File: config.mk
export PLATFORM = asap7
export DESIGN_NAME = rsa_seq_ctrl
export DESIGN_NICKNAME = d
export VERILOG_FILES = /design/src/rtl/rsa_ctrl_pkg.sv /design/src/rtl/rsa_feed_gen.sv /design/src/rtl/rsa_seq_ctrl.sv
export SDC_FILE = /design/constraint.sdc
export NUM_CORES = 1
export LEC_CHECK = 0
export BUFFER_PORTS_ARGS = -buffer_cell BUFx2_ASAP7_75t_R
export CORE_MARGIN = 1
export CORE_UTILIZATION = 40
export CORNER = TC
export DETAILED_ROUTE_END_ITERATION = 10
export PLACE_DENSITY = 0.67
export SYNTH_ARGS = -nofsm -noshare
export SYNTH_HDL_FRONTEND = slang
export SYNTH_SLANG_ARGS = --single-unit
File: constraint.sdc
# times in ps, capacitances in fF
create_clock -name clk -period 570 [get_ports clk]
set_input_delay 85.5 -clock clk [delete_from_list [all_inputs] [get_ports clk]]
set_output_delay 85.5 -clock clk [all_outputs]
set_load 2 [all_outputs]
File: src/rtl/rsa_ctrl_pkg.sv
`default_nettype none
// ============================================================================
// Module      : rsa_ctrl_pkg
// Description : Shared types and sizing helpers for the RSA sequencer
//               (FSM state encoding, feed/result lengths, width helper).
// Revision    : 1.0 - initial release
// ============================================================================
package rsa_ctrl_pkg;

    // Sequencer states, explicit 2-bit encoding
    typedef enum logic [1:0] {
        ST_IDLE  = 2'd0,
        ST_FEED  = 2'd1,
        ST_DRAIN = 2'd2,
        ST_DONE  = 2'd3
    } state_t;

    // Default array geometry
    localparam int C_X_DEF = 3;
    localparam int C_N_DEF = 3;
    localparam int C_Y_DEF = 3;

    // Number of feed beats: the longer operand sets the feed length
    function automatic int fn_feed_len(input int x, input int n, input int y);
        return ((x > y) ? x : y) * n;
    endfunction

    // Number of results produced by one multiply
    function automatic int fn_res_num(input int x, input int y);
        return x * y;
    endfunction

    // Bits needed to hold the value v itself (minimum 1)
    function automatic int fn_width(input int v);
        int w;
        w = 1;
        for (int i = 1; i < 31; i++) begin
            if (v >= (1 << i)) w = i + 1;
        end
        return w;
    endfunction

    localparam int FEED_LEN = fn_feed_len(C_X_DEF, C_N_DEF, C_Y_DEF);
    localparam int RES_NUM  = fn_res_num(C_X_DEF, C_Y_DEF);

endpackage
`default_nettype wire

File: src/rtl/rsa_feed_gen.sv
`default_nettype none
// ============================================================================
// Module      : rsa_feed_gen
// Description : Feed counter, X/Y operand buffer address generation, read
//               enables and one-cycle valid/data alignment toward the RSA.
// Revision    : 1.0 - initial release
// ============================================================================
module rsa_feed_gen
    import rsa_ctrl_pkg::*;
#(
    parameter int X      = 3,
    parameter int N      = 3,
    parameter int Y      = 3,
    parameter int IN_LEN = 4,
    parameter int BUF_AW = 4
) (
    input  logic              clk,
    input  logic              sys_rst_n,
    input  logic              load,
    input  logic              active,
    input  logic [BUF_AW-1:0] base_x,
    input  logic [BUF_AW-1:0] base_y,
    output logic              last,
    output logic              pipe_busy,
    output logic              xbuf_rd_en,
    output logic [BUF_AW-1:0] xbuf_rd_addr,
    input  logic [IN_LEN-1:0] xbuf_rd_data,
    output logic              ybuf_rd_en,
    output logic [BUF_AW-1:0] ybuf_rd_addr,
    input  logic [IN_LEN-1:0] ybuf_rd_data,
    output logic              Xin_val,
    output logic [IN_LEN-1:0] Xin_data,
    output logic              Yin_val,
    output logic [IN_LEN-1:0] Yin_data
);

    localparam int C_FEED_LEN = fn_feed_len(X, N, Y);
    localparam int C_X_LEN    = X * N;
    localparam int C_Y_LEN    = Y * N;
    localparam int C_CW       = fn_width(C_FEED_LEN);

    logic [C_CW-1:0]   r_cnt;
    logic [BUF_AW-1:0] r_base_x;
    logic [BUF_AW-1:0] r_base_y;
    logic              r_x_rd_en;
    logic              r_y_rd_en;
    logic [BUF_AW-1:0] r_x_addr;
    logic [BUF_AW-1:0] r_y_addr;
    logic              r_xin_val;
    logic              r_yin_val;
    logic              w_x_req;
    logic              w_y_req;

    assign last    = active && (r_cnt == C_CW'(C_FEED_LEN - 1));
    assign w_x_req = active && (r_cnt < C_CW'(C_X_LEN));
    assign w_y_req = active && (r_cnt < C_CW'(C_Y_LEN));

    // Feed counter and base latch: cleared/captured at command accept
    always_ff @(posedge clk or negedge sys_rst_n) begin
        if (!sys_rst_n) begin
            r_cnt    <= '0;
            r_base_x <= '0;
            r_base_y <= '0;
        end else if (load) begin
            r_cnt    <= '0;
            r_base_x <= base_x;
            r_base_y <= base_y;
        end else if (active && !last) begin
            r_cnt <= r_cnt + C_CW'(1);
        end
    end

    // Registered read requests; addresses wrap naturally at 2**BUF_AW
    always_ff @(posedge clk or negedge sys_rst_n) begin
        if (!sys_rst_n) begin
            r_x_rd_en <= 1'b0;
            r_y_rd_en <= 1'b0;
            r_x_addr  <= '0;
            r_y_addr  <= '0;
        end else begin
            r_x_rd_en <= w_x_req;
            r_y_rd_en <= w_y_req;
            if (w_x_req) r_x_addr <= r_base_x + BUF_AW'(r_cnt);
            if (w_y_req) r_y_addr <= r_base_y + BUF_AW'(r_cnt);
        end
    end

    // Valids trail the read enables by the buffer's one-cycle read latency
    always_ff @(posedge clk or negedge sys_rst_n) begin
        if (!sys_rst_n) begin
            r_xin_val <= 1'b0;
            r_yin_val <= 1'b0;
        end else begin
            r_xin_val <= r_x_rd_en;
            r_yin_val <= r_y_rd_en;
        end
    end

    assign xbuf_rd_en   = r_x_rd_en;
    assign xbuf_rd_addr = r_x_addr;
    assign ybuf_rd_en   = r_y_rd_en;
    assign ybuf_rd_addr = r_y_addr;
    assign Xin_val      = r_xin_val;
    assign Yin_val      = r_yin_val;
    assign Xin_data     = r_xin_val ? xbuf_rd_data : '0;
    assign Yin_data     = r_yin_val ? ybuf_rd_data : '0;
    assign pipe_busy    = r_x_rd_en | r_y_rd_en | r_xin_val | r_yin_val;

endmodule
`default_nettype wire

File: src/rtl/rsa_seq_ctrl.sv
`default_nettype none
// ============================================================================
// Module      : rsa_seq_ctrl
// Description : Command sequencer for the RSA systolic array: streams X/Y
//               operands from the operand buffers, collects and indexes the
//               results, and pulses done on completion.
//               Optional macro RSA_CTRL_PERF_EN adds a perf_cycles counter.
// Revision    : 1.0 - initial release
// ============================================================================
module rsa_seq_ctrl
    import rsa_ctrl_pkg::*;
#(
    parameter int X       = 3,
    parameter int N       = 3,
    parameter int Y       = 3,
    parameter int IN_LEN  = 4,
    parameter int OUT_LEN = 8,
    parameter int BUF_AW  = 4,
    parameter int RES_AW  = 4
) (
    input  logic               clk,
    input  logic               sys_rst_n,
    input  logic               start_val,
    output logic               start_rdy,
    input  logic [BUF_AW-1:0]  base_x,
    input  logic [BUF_AW-1:0]  base_y,
    output logic               xbuf_rd_en,
    output logic [BUF_AW-1:0]  xbuf_rd_addr,
    input  logic [IN_LEN-1:0]  xbuf_rd_data,
    output logic               ybuf_rd_en,
    output logic [BUF_AW-1:0]  ybuf_rd_addr,
    input  logic [IN_LEN-1:0]  ybuf_rd_data,
    output logic               Xin_val,
    output logic [IN_LEN-1:0]  Xin_data,
    output logic               Yin_val,
    output logic [IN_LEN-1:0]  Yin_data,
    input  logic               out_val,
    input  logic [OUT_LEN-1:0] out_data,
    output logic               res_val,
    output logic [OUT_LEN-1:0] res_data,
    output logic [RES_AW-1:0]  res_idx,
    output logic               busy,
    output logic               done,
    output logic               stray_err
`ifdef RSA_CTRL_PERF_EN
    ,
    output logic [15:0]        perf_cycles
`endif
);

    localparam int C_RES_NUM = fn_res_num(X, Y);
    localparam int C_RCW     = fn_width(C_RES_NUM);

    state_t             r_state;
    logic [C_RCW-1:0]   r_res_cnt;
    logic               r_res_val;
    logic [OUT_LEN-1:0] r_res_data;
    logic [RES_AW-1:0]  r_res_idx;
    logic               r_stray;
    logic               w_accept;
    logic               w_feed_last;
    logic               w_pipe_busy;
    logic               w_res_all;
    logic               w_window;
    logic               w_res_take;
    logic               w_stray;

    assign start_rdy  = (r_state == ST_IDLE);
    assign busy       = (r_state == ST_FEED) || (r_state == ST_DRAIN);
    assign done       = (r_state == ST_DONE);
    assign w_accept   = start_val && start_rdy;
    assign w_window   = busy;
    assign w_res_all  = (r_res_cnt == C_RCW'(C_RES_NUM));
    assign w_res_take = w_window && out_val && !w_res_all;
    assign w_stray    = out_val && ((r_state == ST_IDLE) || (r_state == ST_DONE));

    rsa_feed_gen #(
        .X      (X),
        .N      (N),
        .Y      (Y),
        .IN_LEN (IN_LEN),
        .BUF_AW (BUF_AW)
    ) u_feed (
        .clk          (clk),
        .sys_rst_n    (sys_rst_n),
        .load         (w_accept),
        .active       (r_state == ST_FEED),
        .base_x       (base_x),
        .base_y       (base_y),
        .last         (w_feed_last),
        .pipe_busy    (w_pipe_busy),
        .xbuf_rd_en   (xbuf_rd_en),
        .xbuf_rd_addr (xbuf_rd_addr),
        .xbuf_rd_data (xbuf_rd_data),
        .ybuf_rd_en   (ybuf_rd_en),
        .ybuf_rd_addr (ybuf_rd_addr),
        .ybuf_rd_data (ybuf_rd_data),
        .Xin_val      (Xin_val),
        .Xin_data     (Xin_data),
        .Yin_val      (Yin_val),
        .Yin_data     (Yin_data)
    );

    // Command FSM: DRAIN waits for every result and an empty operand pipe
    always_ff @(posedge clk or negedge sys_rst_n) begin
        if (!sys_rst_n) begin
            r_state <= ST_IDLE;
        end else begin
            case (r_state)
                ST_IDLE:  if (w_accept) r_state <= ST_FEED;
                ST_FEED:  if (w_feed_last) r_state <= w_res_all ? ST_DONE : ST_DRAIN;
                ST_DRAIN: if (w_res_all && !w_pipe_busy) r_state <= ST_DONE;
                ST_DONE:  r_state <= ST_IDLE;
                default:  r_state <= ST_IDLE;
            endcase
        end
    end

    // Result capture: register and index results, dropping any beyond X*Y
    always_ff @(posedge clk or negedge sys_rst_n) begin
        if (!sys_rst_n) begin
            r_res_cnt  <= '0;
            r_res_val  <= 1'b0;
            r_res_data <= '0;
            r_res_idx  <= '0;
        end else begin
            r_res_val <= w_res_take;
            if (w_accept) begin
                r_res_cnt <= '0;
            end else if (w_res_take) begin
                r_res_cnt <= r_res_cnt + C_RCW'(1);
            end
            if (w_res_take) begin
                r_res_data <= out_data;
                r_res_idx  <= RES_AW'(r_res_cnt);
            end
        end
    end

    // Sticky stray-result flag, cleared when the next command is accepted
    always_ff @(posedge clk or negedge sys_rst_n) begin
        if (!sys_rst_n) begin
            r_stray <= 1'b0;
        end else begin
            r_stray <= (w_accept ? 1'b0 : r_stray) | w_stray;
        end
    end

    assign res_val   = r_res_val;
    assign res_data  = r_res_data;
    assign res_idx   = r_res_idx;
    assign stray_err = r_stray;

`ifdef RSA_CTRL_PERF_EN
    logic [15:0] r_perf;

    // Busy-cycle counter, saturating, held after done until next accept
    always_ff @(posedge clk or negedge sys_rst_n) begin
        if (!sys_rst_n) begin
            r_perf <= 16'd0;
        end else if (w_accept) begin
            r_perf <= 16'd0;
        end else if (busy && (r_perf != 16'hFFFF)) begin
            r_perf <= r_perf + 16'd1;
        end
    end

    assign perf_cycles = r_perf;
`endif

endmodule
`default_nettype wire

* Yosys cells after proc, flatten, opt, wreduce, memory -nomap -nowiden
Index checks and enable logic that the tools add are counted.
** Word-level totals
- Register bits after elaboration :: 42
- Input port bits :: 28
** Operators by class
- $add $sub $neg :: 4
- Magnitude comparators :: 1
- Equality and inequality tests :: 8
- Mux-type cells :: 12
- Bitwise logic cells :: 3
- Reductions and logical operators :: 17
** Operator list (number)
- two-way mux 4 bit :: 6
- adder 4 x 1 -> 4 bit (second input constant) :: 2
- adder 4 bit :: 2
- == test 4 bit (second input constant) :: 2
- logical AND 1 bit :: 8
- case mux 2 bit (4 select lines) :: 1
- two-way mux 2 bit :: 3
- == test 2 bit (second input constant) :: 2
- less-than comparator 4 bit (second input constant) :: 1
- != test 2 x 1 -> 1 bit (second input constant) :: 2
- nonzero test 2 bit :: 2
- zero test 1 bit :: 3
- OR 1 bit :: 3
- AND reduction 3 bit :: 1
- == test 2 x 1 -> 1 bit (second input constant) :: 1
- zero test 2 bit :: 1
- logical OR 1 bit :: 2
- two-way mux 1 bit :: 2
- != test 2 bit (second input constant) :: 1

* Logic depth before layout (Yosys ltp)
Gate-level depths: netlist of the first run.
- Word-level depth :: 6
- Gate-level depth with buffers :: 7
- Mapped depth without buffers :: 5

* By module
Synthesis of the first run repeated with hierarchy kept, for this count alone.
** Unflattened totals
- Cells, all modules :: 221
- Area, all modules :: 33.053 µm²
** By module, submodules not included
- rsa_feed_gen :: times used 1, cells an instance 120, area an instance 18.415 µm², sequential area each 8.340 µm²
- rsa_seq_ctrl :: times used 1, cells an instance 101, area an instance 14.638 µm², sequential area each 7.582 µm²

* Least setup slack after synthesis of the first run
OpenSTA, ideal clock, no wires.
- Kind :: reg-to-reg
- Start point :: register u_feed.r_cnt[1]
- End point :: register u_feed.r_y_addr[0] (netlist: u_feed.ybuf_rd_addr[0])
- Library setup time :: 18.8 ps
- Data arrival time :: 246.3 ps
- Data required time :: 551.2 ps
- Path slack :: 304.9 ps
- Stages on the path, launching flop included :: 8
- Path buffers :: 3
- Clock period less this slack :: 265.1 ps
- Path through :: DFFASRHQNx1 > BUFx3 > AND3x1 > OA211x2 > BUFx3 > BUFx6f > NAND2x1 > OA21x2
** Between the ends
- Longest elaborated chain between the ends :: 2
** RTL lines
- start, declared :: RTL line rsa_feed_gen.sv:42 : logic [C_CW-1:0] r_cnt;
- start signal, assigned :: RTL line rsa_feed_gen.sv:69 : r_cnt <= r_cnt + C_CW'(1);
- less-than comparator 4 bit
- logical AND 1 bit
- net u_feed.w_x_req :: RTL line rsa_feed_gen.sv:51 : logic w_x_req;
- end signal, assigned :: RTL line rsa_feed_gen.sv:84 : if (w_y_req) r_y_addr <= r_base_y + BUF_AW'(r_cnt);
- end, declared :: RTL line rsa_feed_gen.sv:48 : logic [BUF_AW-1:0] r_y_addr;
The timed path passes the listed nets, and every way through them passes these cells.
A chain may end at the register's enable or synchronous reset.

* Final worst setup path of the first run
- Start point :: register r_state[1]
- End point :: output busy
** Between the ends
- Longest elaborated chain between the ends :: 2
** RTL lines
- start, declared :: RTL line rsa_seq_ctrl.sv:54 : state_t r_state;
- start signal, assigned :: RTL line rsa_seq_ctrl.sv:111 : ST_FEED: if (w_feed_last) r_state <= w_res_all ? ST_DONE : ST_DRAIN;
- == test 2 x 1 -> 1 bit or == test 2 bit (tied branches) :: RTL line rsa_seq_ctrl.sv:69 : assign busy = (r_state == ST_FEED) || (r_state == ST_DRAIN);
- logical OR 1 bit (*) :: RTL line rsa_seq_ctrl.sv:69
- end, declared :: RTL line rsa_seq_ctrl.sv:42 : output logic busy,
Every way passes the cells marked *; elsewhere a longest branch is shown, timed or not.

==> results of run 1 <==
layout by cell type (no fill, tap or decap):
cell type / Yosys / routed
INVx3: 1 / 1
INVx1: 31 / 31
BUFx2: 5 / 70
AO21x1: 20 / 20
XNOR2x2: 10 / 10
OAI21x1: 2 / 2
TIEHIx1: 1 / 42
OR3x1: 5 / 5
OA222x2: 2 / 2
AND4x1: 1 / 1
AND3x1: 5 / 5
XOR2x2: 3 / 3
AOI211x1: 2 / 2
AND2x2: 21 / 21
AO211x2: 1 / 1
OA211x2: 5 / 5
OA21x2: 7 / 7
OR5x1: 2 / 2
BUFx10: 0 / 1
OR2x2: 3 / 3
NAND2x1: 7 / 7
XNOR2x1: 1 / 1
FAx1: 2 / 2
DFFASRHQNx1: 42 / 42
BUFx8: 0 / 1
NOR2x1: 18 / 18
AO22x1: 1 / 1
AOI21x1: 2 / 2
AO21x2: 1 / 1
kinds of logic after synthesis:
group / synth area share (%)
AND/OR/NAND/NOR: 17.3
buffers and inverters: 9.07
AO/OA/AOI/OAI: 14.8
flip-flops: 50.3
XOR/XNOR: 7.13
adder cells (fa/ha/maj): 1.29
other: 0.138
layer usage:
metal | track usage (%) | part of all wire [%]
M2 | 14.0 | 43
M3 | 10.2 | 43
M4 | 2.31 | 9.8
M5 | 2.53 | 4.2
M6 | 0 | 0
M7 | 0 | 0
where the power goes:
part           internal, mW  switching (mW)  total (mW)
registers             0.143          0.0415       0.184
logic                 0.138           0.120       0.258
clock network        0.0238          0.0268      0.0506
total                 0.305           0.189       0.493
flip-flops by register name, summed over array words and instances (netlist names):
signal               cells
res_val                  1
u_feed.r_base_x          4
r_res_cnt                4
res_data                 8
u_feed.Xin_val           1
u_feed.xbuf_rd_addr      4
r_state                  2
u_feed.xbuf_rd_en        1
stray_err                1
u_feed.ybuf_rd_addr      4
u_feed.r_cnt             4
u_feed.r_base_y          4
res_idx                  4
metrics by stage:
step | total power [mW] | util [%]
2_1_floorplan | 0.410 | -
3_3_place_gp | 0.445 | 50.4
3_5_place_dp | 0.448 | 50.4
4_1_cts | 0.497 | 51.5
5_1_grt | 0.515 | 51.5
6_report | 0.493 | 51.5
final timing paths:
path | startpoint | cells past startpoint | slack [ps] | to
worst max-delay path | r_state[1] | 3 | 243 | busy
worst min-delay path | base_y[3] | 2 | 44 | u_feed.r_base_y[3]
min in group asynchronous | sys_rst_n | 1 | 60 | u_feed.r_base_y[1]
max in group asynchronous | sys_rst_n | 1 | 470 | res_data[7]
worst max register to register | r_state[1] | 5 | 292 | res_data[6]
worst min register to register | u_feed.xbuf_rd_en | 1 | 55 | u_feed.Xin_val
critical path, delay by kind of cell (launching register included):
family	cells	cell delay, ps
XOR/XNOR	1	45
buffers and inverters	2	52
flip-flops	1	91
final cells by class:
type                       count  area, µm²  share of cell area, %
inverter                      32       1.43                   3.63
tie                           42       1.84                   4.66
clock buffer                   8      0.816                   2.07
timing repair buffer          64       4.67                   11.8
tap                           64       1.87                   4.74
multi-input combinational    121       12.8                   32.6
sequential                    42       15.9                   40.4
==> results_dict.tcl, run 1 <==
set metrics [dict create \
    nFillCells 451 \
    start_util_pct 41.4 \
    rsz0062_at_grt "no" \
    cts_tree "built" \
    synth_seq_cells 42 \
    routed_wl_um 543 \
    layout_worst_path_cycle_share_pct 57.4 \
    drtIter0Drc 53 \
    power.density_mw_per_mm2 12500 \
    setup_viol 0 \
    synth.largest_area_cell "DFFASRHQNx1" \
    preCtsSetupSlack_ps 298 \
    cap_violations 0 \
    track_usage_pct 5.85 \
    hp-class "in2reg" \
    synth.distinct_cells 31 \
    core_um2 76.5 \
    wl_m3_um 235 \
    dp_cells 365 \
    numCtsBuffers 5 \
    cts_sinks 42 \
    skew_ps 5.02 \
    finalInstanceArea_um2 39.4 \
    ys_seq_area_share_pct 50.3 \
    synth.top_cell.area_share_pct 50.3 \
    routed_via_density 5.58 \
    synth.area.top_cells "DFFASRHQNx1, AND2x2, AO21x1" \
    worstSetupEndpointType "primary output" \
    peakVddDrop_mv 2.81 \
    hold_viol_final 0 \
    grt_start_max_net_pins 43 \
    hold_buffers 0 \
    dpl_cell_area_um2 38.6 \
    slew_headroom_pct 42.5 \
    yosysMostFrequentCell "DFFASRHQNx1" \
    cp_data_required_time_ps 485 \
    drive_gt1_share_pct 40.8 \
    cp_cell_sequence "XNOR2x1 > INVx1 > BUFx2" \
    syn_inst 209 \
    max_slew.worst_pin.slew_ps 184 \
    rows 32 \
    firstDrtPassIters 3 \
    cts_setup_buffers 0 \
    synthArstFlopShare_pct 100 \
    diodes 0 \
    wl_m2_um 231 \
    cp_max_fo 8 \
    grt_pass1_wl_um 902 \
    critical_path_class "reg2out" \
    cts_resized 0 \
    grt_pass1_vias 1913 \
    drc 0 \
    finalHoldWorstSlack_ps 44.3 \
    drtAntennaViolNets 0 \
    routabilityCongestion 0.518 \
    ys_warn_count 1 \
    nets 338 \
    dpl.hpwl_um 411 \
    overflow 0 \
    synth_flop_cell "DFFASRHQNx1" \
    layoutNonFillerInstCount 373 \
    crit_path_start_kind "flop" \
    status "completed" \
    io_pins 65 \
    final.setup.worst_slack_ps 243 \
    die_h_um 10.9 \
    portBuffers 64 \
    syn_area_per_cell_um2 0.152 \
    synth_common_cells "DFFASRHQNx1, INVx1, AND2x2, AO21x1, NOR2x1" \
    arrival_ps 242 \
    die-area_um2 119 \
    synth.cell_area_um2 31.7 \
    totalNegativeSetupSlack_ps 0 \
    max_stage_delay_ps 91 \
    syn_to_final_growth_pct 24.3 \
    root_buffer "BUFx2" \
    period_needed_ps 327 \
    die_w_um 10.9 \
    vias 2080 \
    finalMaxSlewViolations 0 \
    fmax_mhz 3050 \
    clk-insertion-delay-late_ps 54 \
    dr_wl_m4_um 53 \
    leakage_nw 24.6 \
    clock_path_buffers 2 \
    clk_pin_slew_ps 37 \
    wl_per_cell_um 1.46 \
    slowest_stage "DFFASRHQNx1" \
    ctsHtreeMaxLevel 2 \
]
No activity file was read; power rests on OpenSTA's default activity.
==> run 2: changes to the inputs <==
Settings changed: ABC_AREA set to 1, PLACE_DENSITY 0.67 to 0.69.
Clock period 570 ps to 281 ps, I/O delays scaled along.
==> results_dict.tcl, run 2 <==
set metrics [dict create \
    dr_wl_m4_um 55 \
    root_buffer "BUFx2" \
    drc 0 \
    numCtsBuffers 5 \
    totalNegativeSetupSlack_ps 0 \
    die-area_um2 126 \
    slew_headroom_pct 42.0 \
    period_needed_ps 269 \
    synthArstFlopShare_pct 100 \
    cp_data_required_time_ps 239 \
    drive_gt1_share_pct 38.1 \
    rsz0062_at_grt "no" \
    routed_via_density 5.40 \
    dpl.hpwl_um 464 \
    cts_tree "built" \
    dp_cells 406 \
    cts_sinks 42 \
    finalMaxSlewViolations 0 \
    synth.area.top_cells "DFFASRHQNx1, OAI21x1, NAND2x1" \
    power.density_mw_per_mm2 23600 \
    drtIter0Drc 45 \
    grt_start_max_net_pins 43 \
    synth_common_cells "DFFASRHQNx1, INVx1, NAND2x1, OAI21x1, NOR2x1" \
    synth.largest_area_cell "DFFASRHQNx1" \
    combPwrFrac_pct 58.1 \
    syn_area_per_cell_um2 0.145 \
    worstSetupEndpointType "primary output" \
    skew_ps 6.35 \
    portBuffers 64 \
    io_pins 65 \
    most-common-layout-cells "BUFx2, DFFASRHQNx1, TIEHIx1" \
    wl_per_cell_um 1.38 \
    p_clk_share_pct 8.2 \
    syn_inst 234 \
    clock_path_buffers 2 \
    layout.cells.most_common "BUFx2" \
    ctsHtreeMaxLevel 2 \
    seqPwrFrac_pct 33.7 \
    syn_to_final_growth_pct 31.0 \
    wl_m2_um 213 \
    ys_seq_area_share_pct 46.8 \
    vias 2337 \
    die_h_um 11.2 \
    die_w_um 11.2 \
    overflow 0 \
    routabilityCongestion 0.551 \
    rows 33 \
    netSwitchingFraction_pct 44.4 \
    core_um2 81.8 \
    intPower_mw 0.584 \
    firstDrtPassIters 3 \
    cp_max_fo 6 \
    ys_warn_count 1 \
    synth.cell_area_um2 34.0 \
    clk-insertion-delay-late_ps 57 \
    cts_resized 0 \
    grt_pass1_vias 2332 \
    crit_path_start_kind "flop" \
    peakVddDrop_mv 5.39 \
    clk_pin_slew_ps 43 \
    max_slew.worst_pin.slew_ps 186 \
    status "completed" \
    fmax_mhz 3720 \
    critical_path_class "reg2out" \
    track_usage_pct 6.46 \
    hold_viol_final 0 \
    yosysMostFrequentCell "DFFASRHQNx1" \
    cap_violations 0 \
    power_switching_mw 0.467 \
    layoutNonFillerInstCount 433 \
    start_util_pct 41.6 \
    diodes 0 \
    wl_m3_um 295 \
    arrival_ps 227 \
    drtAntennaViolNets 0 \
    routed_wl_um 597 \
    synth.distinct_cells 26 \
    synth_seq_cells 42 \
    nets 396 \
    top_layer "M5" \
    grt_pass1_wl_um 1050 \
    largest_reg_flops 8 \
    hp-class "in2reg" \
    leakage_nw 29.6 \
    setup_viol 0 \
    layout_worst_path_cycle_share_pct 95.7 \
    synth.top_cell.area_share_pct 46.8 \
    synth_flop_cell "DFFASRHQNx1" \
]
## run 2: final timing paths
check	from	to	slack, ps	cells past startpoint
worst min-delay path	out_val	stray_err	10	2
worst max register to register	r_state[0]	u_feed.ybuf_rd_addr[2]	15	7
worst min register to register	res_data[4]	res_data[4]	53	1
worst max-delay path	r_state[0]	busy	12	4
min in group asynchronous	sys_rst_n	r_state[0]	13	1
max in group asynchronous	sys_rst_n	res_data[0]	227	1
## run 2: cell families after synthesis
kind of cell | share of synthesized area [%]
AOI/OAI and AO/OA | 16.6
other | 0.128
buffers and inverters | 7.75
adders and majority gates | 1.20
and+or+nand+nor | 23.8
xor gates and xnor gates | 3.77
DFF | 46.8
## run 2: layout make-up
| cell class | instances | area (µm²) |
|---|---|---|
| clock buffers | 5 | 0.365 |
| clock inverters | 3 | 0.248 |
| fillers | 452 | 37.2 |
| inverters | 37 | 1.63 |
| multi-input cells | 144 | 15.4 |
| flip-flops and latches | 42 | 15.9 |
| well taps | 66 | 1.92 |
| tie cells | 42 | 1.84 |
| repair buffers | 94 | 7.23 |
## run 2: per-stage QoR
step | instance area, µm² | hold WS, ps | worst slack (ps) | util, % | power, mW
after floorplan | 35.8 | 21.0 | 13.5 | - | 0.826
after global placement | 42.6 | 56.2 | 19.9 | 52.0 | 0.957
after detailed placement | 42.6 | 56.7 | 16.1 | 52.0 | 0.963
after CTS | 44.4 | 9.58 | 5.99 | 54.3 | 1.05
after global routing | 44.6 | 7.72 | 0.430 | 54.5 | 1.10
final | 44.6 | 10.5 | 12.2 | 54.5 | 1.05
## run 2: power by group through the flow
stage | Combinational [mW] | Sequential [mW] | Clock, mW
after floorplan | 0.471 | 0.355 | 0
after global placement | 0.595 | 0.362 | 0
after detailed placement | 0.601 | 0.363 | 0
after CTS | 0.609 | 0.355 | 0.0879
after global routing | 0.646 | 0.361 | 0.0937
final | 0.611 | 0.354 | 0.0858
## run 2: critical path: stages, from the launching register on
cell,delay (ps)
DFFASRHQNx1,88
INVx2,19
NAND2x2,13
NAND2x2,20
BUFx2,27
## run 2: metal layers
| metal | vias to the layer above | GRT usage, % |
|---|---|---|
| M7 | - | 0 |
| M6 | 0 | 0 |
| M5 | 0 | 2.45 |
| M4 | 47 | 2.87 |
| M3 | 113 | 13.0 |
| M2 | 1245 | 13.3 |
| M1 | 932 | - |
## run 2: repair_timing
item	4_1_cts	5_1_grt
pin swaps	0	1
endpoints found under the hold margin	16	0
setup buffers	2	2
endpoints found under the setup margin	1	1
hold buffers	16	0
